===== src/rtl/up_sampler_pkg.sv =====
// Shared helpers for the AXI4-Stream rate-change blocks (up_sampler, down_sampler).
package up_sampler_pkg;

   // Phase counter width; a factor of 1 still needs a 1-bit register.
   function automatic int cnt_w(input int factor);
      return (factor > 1) ? $clog2(factor) : 1;
   endfunction

endpackage


===== src/rtl/up_sampler.sv =====
// AXI4-Stream interpolator: each accepted sample is emitted as U_FACTOR beats.
// Build option UP_SAMPLER_ZERO_STUFF_EN: sample then zeros instead of zero-order hold.
module up_sampler
   import up_sampler_pkg::*;
#(
   parameter int U_FACTOR    = 4,
   parameter int TDATA_WIDTH = 8
) (
   input  logic                   aclk,
   input  logic                   aresetn,
   input  logic                   s_axis_tvalid,
   output logic                   s_axis_tready,
   input  logic [TDATA_WIDTH-1:0] s_axis_tdata,
   output logic                   m_axis_tvalid,
   input  logic                   m_axis_tready,
   output logic [TDATA_WIDTH-1:0] m_axis_tdata,
   output logic                   m_axis_tlast
);

   localparam int               CNT_W      = cnt_w(U_FACTOR);
   localparam logic [CNT_W-1:0] LAST_PHASE = CNT_W'(U_FACTOR - 1);

   logic [TDATA_WIDTH-1:0] data_q;
   logic [CNT_W-1:0]       phase_q;
   logic                   valid_q;
   logic                   last;
   logic                   fire_m;
   logic                   fire_s;

   assign last   = (phase_q == LAST_PHASE);
   assign fire_m = valid_q && m_axis_tready;

   // Ready opens on the final beat so the next burst starts without a bubble.
   assign s_axis_tready = aresetn && (!valid_q || (m_axis_tready && last));
   assign fire_s        = s_axis_tvalid && s_axis_tready;

   always_ff @(posedge aclk or negedge aresetn) begin
      if (!aresetn) begin
         data_q  <= '0;
         phase_q <= '0;
         valid_q <= 1'b0;
      end else if (fire_s) begin
         // NOTE: non-blocking assignments keep every register updating from
         // the pre-edge values, regardless of statement order.
         data_q  <= s_axis_tdata;
         phase_q <= '0;
         valid_q <= 1'b1;
      end else if (fire_m) begin
         if (last) begin
            valid_q <= 1'b0;
            phase_q <= '0;
         end else begin
            phase_q <= phase_q + 1'b1;
         end
      end
   end

   assign m_axis_tvalid = valid_q;
   assign m_axis_tlast  = valid_q && last;

`ifdef UP_SAMPLER_ZERO_STUFF_EN
   assign m_axis_tdata = (phase_q == '0) ? data_q : '0;
`else
   assign m_axis_tdata = data_q;
`endif

endmodule


===== config.mk =====
export PLATFORM = ihp-sg13g2
export DESIGN_NAME = up_sampler
export DESIGN_NICKNAME = d
export VERILOG_FILES = /design/src/rtl/up_sampler_pkg.sv /design/src/rtl/up_sampler.sv
export SDC_FILE = /design/constraint.sdc
export NUM_CORES = 1
export LEC_CHECK = 0
export ABC_AREA = 1
export BUFFER_PORTS_ARGS = -buffer_cell sg13g2_buf_2
export CORE_AREA = 18 18 81 84
export CTS_CLUSTER_SIZE = 4
export DETAILED_ROUTE_END_ITERATION = 16
export DIE_AREA = 0 0 99 102
export PLACE_DENSITY_LB_ADDON = 0.1
export SETUP_SLACK_MARGIN = 0.1
export SLEW_MARGIN = 40
export SYNTH_ARGS = -nofsm -noshare
export SYNTH_HDL_FRONTEND = slang
export SYNTH_SLANG_ARGS = --single-unit

===== constraint.sdc =====
create_clock -name aclk -period 1 [get_ports aclk]
set_input_delay 0.2 -clock aclk [delete_from_list [all_inputs] [get_ports aclk]]
set_output_delay 0.2 -clock aclk [all_outputs]
set_load 0.02 [all_outputs]

==> results of run 1 <==
[registers in the layout (all words and copies together), names as in the netlist]
register       cells
m_axis_tdata       8
m_axis_tvalid      1
phase_q            2
[Yosys cell counts]
master and count:
nand2_2 1, o21ai_1 8, inv_1 10, nand4_1 1
nor2b_1 1, buf_4 2, and2_1 1, nand2b_1 1
nand2_1 13, nand3_1 5, dfrbpq_1 11
[cells by family (layout without fill, tap and decap cells)]
kind of cell,count (synthesis),count (layout),share of synthesized area (%)
simple gates,23,23,21.36
buf+inv,12,48,9.446
flops,11,11,60.99
compound gates,8,8,8.214
[cell type report]
class                   instances  area [µm²]  area share (%)
flip-flops and latches         11       542.5           44.17
inverters                      10       54.43           4.431
clock inverters                 1       5.443          0.4431
multi-input cells              31       261.3           21.27
clock buffers                   3       27.22           2.216
repair buffers                 34       337.5           27.47
[power by group]
| group | total (µW) | internal (µW) | switching [µW] |
|---|---|---|---|
| logic | 573 | 271 | 302 |
| clock network | 154 | 63.0 | 90.6 |
| registers | 969 | 894 | 75.5 |
| total | 1700 | 1230 | 468 |
[worst max-delay path by stage]
| stage | start | end | slack [ns] | depth (start not counted) |
|---|---|---|---|---|
| 2_1_floorplan | m_axis_tready | phase_q[1]$_DFFE_PN0P_ | 0.24 | 6 |
| 3_3_place_gp | m_axis_tready | m_axis_tdata[6]$_DFFE_PN0P_ | 0.05 | 7 |
| 3_5_place_dp | m_axis_tready | m_axis_tdata[7]$_DFFE_PN0P_ | 0.04 | 7 |
| 4_1_cts | phase_q[1]$_DFFE_PN0P_ | s_axis_tready | 0.1 | 4 |
| 5_1_grt | phase_q[0]$_DFFE_PN0P_ | s_axis_tready | 0.02 | 4 |
| 6_report | phase_q[1]$_DFFE_PN0P_ | s_axis_tready | 0.10 | 4 |
[per-layer routing]
layer   wire, µm  GRT usage (%)  up-vias
Metal4         0              0        0
Metal1         -              -      247
Metal5         0              0        -
Metal3       915          4.794        0
Metal2       942          6.629      177
[what timing repair did]
action / in CTS / in global routing
setup buffers: 4 / 3
setup endpoints to repair: 5 / 11
hold buffers: 0 / 0
resized for setup: 3 / 4
pin swaps: 1 / 1
[per-stage QoR]
step,utilization (%),setup WS (ns),instance area (µm²),instances
4_1_cts,29.64,0.09619,1188,87
6_report,30.63,0.1023,1228,90
5_1_grt,30.63,0.01757,1228,90
3_5_place_dp,27.65,0.04476,1109,79
3_3_place_gp,27.65,0.05161,1109,79
2_1_floorplan,-,0.2393,883.6,54
[worst max-delay path, cell delays in order (launching register included)]
cell,delay [ns]
dfrbpq_2,0.20
nand3_1,0.10
nand2_2,0.05
and2_1,0.10
buf_8,0.08
==> impl_metrics.json, run 1 <==
{
  "dpl.hpwl_mm": 1.484,
  "clockBufferDepth": 2,
  "holdPathEnd": "m_axis_tdata[2]$_DFFE_PN0P_",
  "num_tap_cells": 0,
  "yosys_warnings": 1,
  "rows": 17,
  "period_minus_slack_ns": 0.8977,
  "port_buffers": 22,
  "relSlewSlack_pct": 90.93,
  "ys_types": 11,
  "die_width_um": 99,
  "startpoint_type": "flip-flop",
  "gp_congestion": 0.4914,
  "worstPathArrival_ns": 0.70,
  "synth_largest_area_cell": "dfrbpq_1",
  "layout_commonest_cell": "buf_2",
  "start_util_pct": 22.04,
  "cts_root_buf": "buf_2",
  "reg2regPathDepth": 6,
  "outcome": "finished clean",
  "syn-cell-area_um2": 883.6,
  "vias_per_cell": 4.711,
  "rsz0062_at_grt": "true",
  "syn_inst": 54,
  "grt_pass1_wl_mm": 2.923,
  "syn_area_per_cell_um2": 16.36,
  "whs_ns": 0.1986,
  "reg2reg_from": "phase_q[1]$_DFFE_PN0P_",
  "layout-drive-gt1-share_pct": 35.56,
  "tns_ns": 0,
  "cp.required_ns": 0.80,
  "wirelength_mm": 1.858,
  "period_share_pct": 89.77,
  "grt_max_degree": 9,
  "drt_iter0_drc": 22,
  "p_total_uw": 1696,
  "cp_max_fo": 3,
  "ir_worst_vdd_uv": 7305,
  "die_y_um": 102,
  "end_kind": "output port",
  "drv_fanout": 0,
  "cts_tree": "built",
  "cap_violations": 0,
  "power_leakage_uw": 0.1776,
  "min_path_type": "in2reg",
  "synth_top_area_share_pct": 60.99,
  "grt_overflow": 0,
  "drc": 0,
  "syn_nets": 66,
  "dr.pass1.iters": 2,
  "worstSetupPathType": "reg2out",
  "core_um2": 4010,
  "clock_sinks": 11,
  "mostFrequentLayoutCells": "26 x buf_2, 13 x nand2_1, 11 x inv_1, 9 x dfrbpq_1",
  "area_growth_syn_to_layout_pct": 39.01,
  "grt_pass1_vias": 462,
  "finalClockSkew_ns": 0.0002468,
  "holdPathStages": 3,
  "insertion_delay_ns": 0.16,
  "num_vias": 424,
  "track_usage_pct": 2.816,
  "fmax_ghz": 1.114,
  "antenna_found_initial": 0,
  "yosysSeqAreaShare_pct": 60.99,
  "cts_buffers": 3,
  "ys_ff_latch": 11,
  "ioPinCount": 23,
  "r2r-end": "m_axis_tdata[6]$_DFFE_PN0P_",
  "power_density_nw_per_um2": 1381,
  "diodes": 0,
  "wl_per_cell_um": 20.64,
  "setup_viol": 0,
  "nets": 103,
  "nFillCells": 284,
  "die_area_um2": 10100,
  "worst_slew_pin_slew_ns": 0.2274,
  "min_from": "s_axis_tdata[2]",
  "cts_max_level": 1,
  "ff2ff_setup_slack_ns": 0.15,
  "ant_nets": 0,
  "path_clk_slew_ns": 0.06,
  "final_hold_viol_count": 0,
  "final_max_slew_viol_count": 0,
  "synth_area_leaders": "dfrbpq_1 61%, nand2_1 11%, o21ai_1 8.2%, inv_1 6.2%, nand3_1 5.1%"
}
(Power assumes the default switching activity.)
==> inputs of run 2 (changes only) <==
Settings changed: HOLD_SLACK_MARGIN set to 0.06, PLACE_DENSITY_LB_ADDON 0.1 to 0.2.
==> impl_metrics.json, run 2 (synthesis results as in run 1) <==
{
  "whs_ns": 0.1986,
  "layout_commonest_cell": "buf_2",
  "layout-drive-gt1-share_pct": 36.78,
  "dp_worst_setup_slack_ns": 0.05362,
  "seqPwrFrac_pct": 57.2,
  "dr.pass1.iters": 4,
  "p_int_uw": 1213,
  "clkPwrFrac_pct": 9.2,
  "start_util_pct": 22.04,
  "nets": 100,
  "num_tap_cells": 0,
  "ioPinCount": 23,
  "dpl.hpwl_mm": 1.457,
  "startpoint_type": "flip-flop",
  "path_clk_slew_ns": 0.07,
  "gp_congestion": 0.5175,
  "outcome": "finished clean",
  "worstSetupPathType": "reg2out",
  "worstPathArrival_ns": 0.68,
  "period_minus_slack_ns": 0.8845,
  "cp_max_fo": 3,
  "cts_root_buf": "buf_2",
  "ir_worst_vdd_uv": 4569,
  "end_kind": "output port",
  "worst_slew_pin_slew_ns": 0.2359,
  "setup_viol": 0,
  "rows": 17,
  "wl_metal2_um": 887,
  "drv_fanout": 0,
  "dr_wl_metal3_um": 906,
  "grt_max_degree": 9,
  "cap_violations": 0,
  "largest_reg_flops": 8,
  "min_path_type": "in2reg",
  "insertion_delay_ns": 0.16,
  "grt_overflow": 0,
  "die_width_um": 99,
  "relSlewSlack_pct": 90.59,
  "power_density_nw_per_um2": 1426,
  "power_leakage_uw": 0.1785,
  "pwr-share-comb_pct": 33.7,
  "grt_pass1_vias": 462,
  "diodes": 0,
  "die_y_um": 102,
  "tns_ns": 0,
  "cts_max_level": 1,
  "cts_buffers": 3,
  "antenna_found_initial": 0,
  "fmax_ghz": 1.131,
  "cts_tree": "built",
  "die_area_um2": 10100,
  "port_buffers": 22,
  "num_vias": 421,
  "clockBufferDepth": 2,
  "core_um2": 4010,
  "sw_frac_of_total_pct": 28.17,
  "drc": 0,
  "area_growth_syn_to_layout_pct": 34.09,
  "vias_per_cell": 4.839,
  "wirelength_mm": 1.818,
  "drt_iter0_drc": 14,
  "switchingPower_uw": 475.8,
  "track_usage_pct": 2.691,
  "ant_nets": 0,
  "hold_buffers": 0,
  "dr_wl_metal4_um": 25,
  "final_max_slew_viol_count": 0,
  "worst_slack_ns": 0.1155,
  "finalClockSkew_ns": 0.003449,
  "final_hold_viol_count": 0,
  "wl_per_cell_um": 20.90,
  "cp.required_ns": 0.80,
  "mostFrequentLayoutCells": "26 x buf_2, 12 x nand2_1, 11 x inv_1, 9 x dfrbpq_1, 8 x o21ai_1",
  "grt_pass1_wl_mm": 2.793,
  "rsz0062_at_grt": "true",
  "clock_sinks": 11,
  "period_share_pct": 88.45
}
-- run 2: final timing paths --
path | startpoint | to | slack, ns | cells past startpoint
hold reg to reg | m_axis_tdata[3]$_DFFE_PN0P_ | m_axis_tdata[3]$_DFFE_PN0P_ | 0.30 | 2
setup reg to reg | phase_q[0]$_DFFE_PN0P_ | phase_q[1]$_DFFE_PN0P_ | 0.16 | 6
max in group asynchronous | aresetn | m_axis_tdata[6]$_DFFE_PN0P_ | 0.46 | 2
setup / recovery | phase_q[0]$_DFFE_PN0P_ | s_axis_tready | 0.12 | 4
hold / removal | s_axis_tdata[3] | m_axis_tdata[3]$_DFFE_PN0P_ | 0.20 | 3
min in group asynchronous | aresetn | m_axis_tvalid$_DFFE_PN0P_ | 0.24 | 1
-- run 2: cell type report --
class,count,area [µm²]
inverter,10,54.43
clock buffer,3,27.22
sequential,11,542.5
clock inverter,1,5.443
multi-input combinational,31,264.9
timing repair buffer,31,290.3
fill,294,2825
-- run 2: what timing repair did --
action | 4_1_cts | 5_1_grt
setup endpoints to repair | 2 | 11
cloned | 0 | 0
hold endpoints to repair | 0 | 0
resized for setup | 3 | 4
pin swaps | 1 | 0
setup buffers | 3 | 1
-- run 2: power by group through the flow --
stage | clock (µW) | combinational [µW] | sequential, µW
after global routing | 179 | 629 | 982
after CTS | 161 | 562 | 967
after global placement | 0 | 503 | 979
after floorplan | 0 | 197 | 1070
after detailed placement | 0 | 514 | 973
final | 155 | 569 | 965
-- run 2: stage by stage --
step	instances	area [µm²]	power, µW	utilization [%]
2_1_floorplan	54	883.6	1265	-
3_3_place_gp	79	1090	1482	27.19
3_5_place_dp	79	1090	1487	27.19
4_1_cts	86	1165	1690	29.05
5_1_grt	87	1185	1790	29.55
6_report	87	1185	1689	29.55
-- run 2: worst max-delay path, cell delays in order (launching register included) --
cell and delay (ns):
dfrbpq_2 0.21, nand3_1 0.08, nand2_2 0.05, and2_1 0.10
buf_8 0.08
-- run 2: metal layers --
| layer | part of all wire [%] | global-route usage (%) |
|---|---|---|
| Metal2 | 49 | 6.159 |
| Metal3 | 50 | 4.571 |
| Metal5 | 0 | 0 |
| Metal4 | 1.4 | 0.1881 |
